`config.mk`:
```
export PLATFORM = asap7
export DESIGN_NAME = sensor_ctrl
export DESIGN_NICKNAME = d
export VERILOG_FILES = /design/src/rtl/sensor_pkg.sv /design/src/rtl/sensor_buf.sv /design/src/rtl/sensor_ctrl.sv
export SDC_FILE = /design/constraint.sdc
export NUM_CORES = 2
export LEC_CHECK = 0
export ABC_AREA = 0
export BUFFER_PORTS_ARGS = -buffer_cell BUFx3_ASAP7_75t_R
export CAP_MARGIN = 20
export CORE_ASPECT_RATIO = 1.2
export CORE_MARGIN = 2.5
export CORE_UTILIZATION = 30
export CORNER = BC
export DETAILED_ROUTE_END_ITERATION = 7
export GPL_TIMING_DRIVEN = 0
export PLACE_DENSITY_LB_ADDON = 0.2
export SLEW_MARGIN = 20
export SYNTH_ARGS = -nofsm -noshare
export SYNTH_HDL_FRONTEND = slang
export SYNTH_SLANG_ARGS = --single-unit
```
`constraint.sdc`:
```
# times in ps, capacitances in fF
create_clock -name clk -period 240 [get_ports clk]
set_clock_uncertainty 5 [all_clocks]
set_input_delay 24 -clock clk [delete_from_list [all_inputs] [get_ports clk]]
set_output_delay 24 -clock clk [all_outputs]
set_load 5 [all_outputs]
```
`src/rtl/sensor_pkg.sv`:
```
// Shared definitions for the sensor acquisition controller: FSM state
// encoding and default geometry of the sample buffer.
package sensor_pkg;

    typedef enum logic [1:0] {
        IDLE = 2'd0,
        FILL = 2'd1,
        FULL = 2'd2
    } state_t;

    localparam int DATA_W = 32;
    localparam int DEPTH  = 64;
    localparam int ADDR_W = $clog2(DEPTH);

endpackage

```
`src/rtl/sensor_buf.sv`:
```
// DEPTH x DATA_W sample register file: one write port, one registered read
// port. A same-cycle read of the slot being written returns the old word.
module sensor_buf #(
    parameter int DATA_W = sensor_pkg::DATA_W,
    parameter int DEPTH  = sensor_pkg::DEPTH,
    localparam int ADDR_W = $clog2(DEPTH)
) (
    input  logic              clk,
    input  logic              rst,
    input  logic              we,
    input  logic [ADDR_W-1:0] waddr,
    input  logic [DATA_W-1:0] wdata,
    input  logic [ADDR_W-1:0] raddr,
    output logic [DATA_W-1:0] rdata
);
    import sensor_pkg::*;

    logic [DATA_W-1:0] mem_q [DEPTH];
    logic [DEPTH-1:0]  word_we;
    logic [DATA_W-1:0] rdata_q;

    genvar gi;
    generate
        for (gi = 0; gi < DEPTH; gi++) begin : g_word_we
            assign word_we[gi] = we && (waddr == ADDR_W'(gi));
        end
    endgenerate

    // The whole array clears under reset, so it stays in fabric registers.
    always_ff @(posedge clk or negedge rst) begin
        if (!rst) begin
            for (int i = 0; i < DEPTH; i++) begin
                mem_q[i] <= '0;
            end
        end else begin
            for (int i = 0; i < DEPTH; i++) begin
                if (word_we[i]) begin
                    mem_q[i] <= wdata;
                end
            end
        end
    end

    always_ff @(posedge clk or negedge rst) begin
        if (!rst) begin
            rdata_q <= '0;
        end else begin
            rdata_q <= mem_q[raddr];
        end
    end

    assign rdata = rdata_q;

endmodule

```
`src/rtl/sensor_ctrl.sv`:
```
// Acquisition controller: fills the sample buffer from the sensor while
// enabled, raises a level interrupt once all slots are written.
module sensor_ctrl #(
    parameter int DATA_W = sensor_pkg::DATA_W,
    parameter int DEPTH  = sensor_pkg::DEPTH,
    localparam int ADDR_W = $clog2(DEPTH)
) (
    input  logic              clk,
    input  logic              rst,
    input  logic              sctrl_en,
    input  logic              sctrl_clear,
    input  logic [ADDR_W-1:0] sctrl_addr,
    input  logic              sensor_ready,
    input  logic [DATA_W-1:0] sensor_out,
    output logic              sensor_en,
    output logic              sctrl_interrupt,
    output logic [DATA_W-1:0] sctrl_out
);
    import sensor_pkg::*;

    state_t            state_q, state_d;
    logic [ADDR_W-1:0] wr_ptr_q, wr_ptr_d;
    logic              irq_q, irq_d;
    logic              wr_en;

    always_ff @(posedge clk or negedge rst) begin
        if (!rst) begin
            state_q  <= IDLE;
            wr_ptr_q <= '0;
            irq_q    <= 1'b0;
        end else begin
            state_q  <= state_d;
            wr_ptr_q <= wr_ptr_d;
            irq_q    <= irq_d;
        end
    end

    always_comb begin
        state_d  = state_q;
        wr_ptr_d = wr_ptr_q;
        wr_en    = 1'b0;
        // Clear beats everything, including a sample arriving the same cycle.
        if (sctrl_clear) begin
            state_d  = IDLE;
            wr_ptr_d = '0;
        end else begin
            case (state_q)
                IDLE: begin
                    if (sctrl_en) begin
                        state_d = FILL;
                    end
                end
                FILL: begin
                    if (!sctrl_en) begin
                        state_d = IDLE;
                    end
                    if (sensor_ready) begin
                        wr_en    = 1'b1;
                        wr_ptr_d = wr_ptr_q + 1'b1;
                        if (wr_ptr_q == ADDR_W'(DEPTH - 1)) begin
                            state_d = FULL;
                        end
                    end
                end
                FULL: begin
                    state_d = FULL;
                end
                default: begin
                    state_d = IDLE;
                end
            endcase
        end
        irq_d = (state_d == FULL);
    end

    assign sensor_en       = (state_q == FILL);
    assign sctrl_interrupt = irq_q;

    sensor_buf #(
        .DATA_W (DATA_W),
        .DEPTH  (DEPTH)
    ) u_buf (
        .clk   (clk),
        .rst   (rst),
        .we    (wr_en),
        .waddr (wr_ptr_q),
        .wdata (sensor_out),
        .raddr (sctrl_addr),
        .rdata (sctrl_out)
    );

endmodule

```
==> reports/qor.csv <==
metric,value,unit
clock-sinks,2088,
drv_slew,0,
worstPathArrival,406,ps
wl_m2,26000,µm
vias,145000,
cts.reportedPaths.clkPinSlew,15,ps
die_h,84.3,µm
path_cells,"BUFx6f, INVx2, BUFx2, BUFx2, BUFx2, AOI211x1, OR4x1, AO32x1, OR2x2",
synth_comb_area_leader,compound AO/OA/AOI/OAI gates,
routed_wirelength,96700,µm
fillers,25300,
startpoint,sctrl_addr[1],
hold_viol,0,
hpwl,67000,µm
violations,negative setup slack,
grt_pass1_wl,115000,µm
yosysMostFrequentCell,AO21x1,
maxCapViolations,0,
slowest_stage,BUFx2,
path_class,input pin to flop,
p_leak,1060,nW
finalWorstSetupSlack,-69.0,ps
setup_viol,2207,
cts_buffer_depth,4,
synthArstFlopShare,100,%
cp.depth,9,
synthDistinctLibCells,39,
avgSynthCellArea,0.145,µm²
drive_gt1_share,24.2,%
p_seq_share,39.6,%
rows,293,
top_layer,M7,
synth_area_leaders,"DFFASRHQNx1, AO21x1, NOR2x1, OA211x2, NAND2x1",
crit_top_cell,BUFx2,
ant_nets,0,
finalCritPeriodShare,129,%
ys_warn_count,1,
synth_compound_area_share,22.1,%
vdd_ir_drop_max,10400,µV
whs,6.07,ps
drtPass1Iterations,8,
tightest_slew,280,ps
endpoint_kind,flop,
synth-xor-area-share,0.0102,%
p_sw_share,30.8,%
r2r_end,u_buf.mem_q[1009],
nets,13500,
cpLargestDelayFamily,buffers and inverters,
fin_util,34.8,%
place.gp.congestion,0.768,
clockPowerShare,45.2,%
grt_pass1_vias,103000,
initialDrtViolationCount,4668,
synth_area,1570,µm²
die-area,6000,µm²
die_w,71.1,µm
gr-total-overflow,0,
fmax,3240,MHz
synth-main-ff-cell,DFFASRHQNx1,
p_int,0.0192,W
synth-simple-area-share,19.7,%
hold_path.class,input pin to asynchronous set/reset pin,
io_pins,77,
cts_tree,built,
syn_to_final_growth,15.5,%
cp_max_fo,10,
route.detailed.drc,0,
rrSetupSlack,-52,ps
ctsHtreeMaxLevel,3,
rr_startpoint,sctrl_interrupt,
clock-root-buffer,BUFx16f,
path_buf_inv,5,
fin_crit,309,ps
netlist_top_cells_count,"AO21x1, DFFASRHQNx1, NOR2x1",
crit_path_max_incr_delay,61,ps
route.m4.wl,18700,µm
initial_utilization,30.1,%
grt_max_degree,125,
wl_m3,42700,µm
fin_tns_setup,-69047,ps
numCtsBuffers,114,
yosysTopAreaCell,DFFASRHQNx1,
antenna_cells,0,
yosysTopAreaCellShare,50.3,%
clk_latency,120,ps
wl_per_cell,6.71,µm
powerDensity,15200,nW/µm²
startpoint_type,input pin,
max_slew_margin,12.6,%
p_switching,0.00853,W
core,5220,µm²
required,337,ps
post_dp_cell_area,1700,µm²
synth_seq_cells,2088,
port_buffers,39,
synth_adder_area_share,0,%
rr_worst_depth,9,
vias_per_cell,10.0,
comb_power_share,15.2,%
cp-endpoint,u_buf.rdata[17],
outcome,"finished, violations left",
ys_seq_area_share,50.3,%
synthCells,10800,
rsz0062_at_grt,yes,
finalInstanceArea,1820,µm²
gr-usage-all-layers,18.3,%
registers in the layout (all words and copies together), names as in the netlist:
name / flops
wr_ptr_q: 6
state_q: 1
u_buf.rdata: 32
sctrl_interrupt: 1
u_buf.mem_q: 2048
area by class of cell:
cell class,count,area (µm²),area share [%]
clock inverter,53,5.54,0.305
buffer,1096,105,5.75
multi-input combinational,6953,662,36.4
inverter,706,31.0,1.70
timing repair buffer,391,49.1,2.70
sequential,2088,792,43.6
tap,881,25.7,1.41
clock buffer,154,56.1,3.09
tie,2088,91.3,5.03
placed cells by master, fill, tap and decap left out, drive strengths merged, types with 19 or more instances in the layout:
cell type	count
AOI21	43
INV	755
NAND2	846
AND2	268
AO21	2145
OR4	169
OR3	41
BUF	1641
OA211	783
AOI211	127
DFFASRHQN	2088
OAI21	39
OR2	153
OA21	225
AO33	19
TIEHI	2088
AND3	328
NOR2	1668
through the flow:
stage	total power, W	std cells	setup slack [ps]
finish	0.0277	14400	-69.0
detailed placement	0.0150	13900	-158
floorplan	0.0132	12900	-3.46
global placement	0.0158	13900	-2432
global route	0.0278	14400	-46.9
CTS	0.0272	14300	-39.2
how the worst min path moves through the flow:
stage                                    to  cells past startpoint  slack [ps]
after global placement           state_q[0]                      2          30
after detailed placement         state_q[0]                      2          30
after floorplan             sctrl_interrupt                      0           2
after global routing       u_buf.mem_q[663]                      7           4
after CTS                 u_buf.mem_q[1954]                      8        0.05
final                      u_buf.mem_q[567]                      7           6
worst reg2reg max path, stage delays in order (launching register included):
cell and delay (ps):
DFFASRHQNx1 54, INVx4 10, OR5x2 23, NOR2x2 18
BUFx6f 28, BUFx6f 32, NAND2x2 45, BUFx6f 29
NOR2x1 15, AOI21x1 14
power groups by stage:
stage / sequential (W) / combinational (W) / clock [W]
after floorplan: 0.0112 / 0.00197 / 0
after global placement: 0.0122 / 0.00358 / 0
after detailed placement: 0.0113 / 0.00374 / 0
after CTS: 0.0110 / 0.00385 / 0.0124
after global routing: 0.0110 / 0.00409 / 0.0127
final: 0.0110 / 0.00421 / 0.0125
metal layers:
metal,global-route usage [%],vias up
M7,0,-
M5,9.94,275
M4,13.4,3158
M1,-,39300
M6,0.206,8
M3,34.6,18100
M2,32.8,83900
cells by family after synthesis:
kind of cell	Yosys count
DFF	2088
xor gates and xnor gates	1
AOI/OAI and AO/OA	3452
and+or+nand+nor	3499
buffers and inverters	1804
other	1
repair_timing:
action	4_1_cts	5_1_grt
resized for setup	342	98
hold buffers	199	9
setup endpoints to repair	2067	3324
cloned	26	24
hold endpoints to repair	2011	243
pin swaps	10	4
setup buffers	40	27
Power figures use the tool's default switching activity.
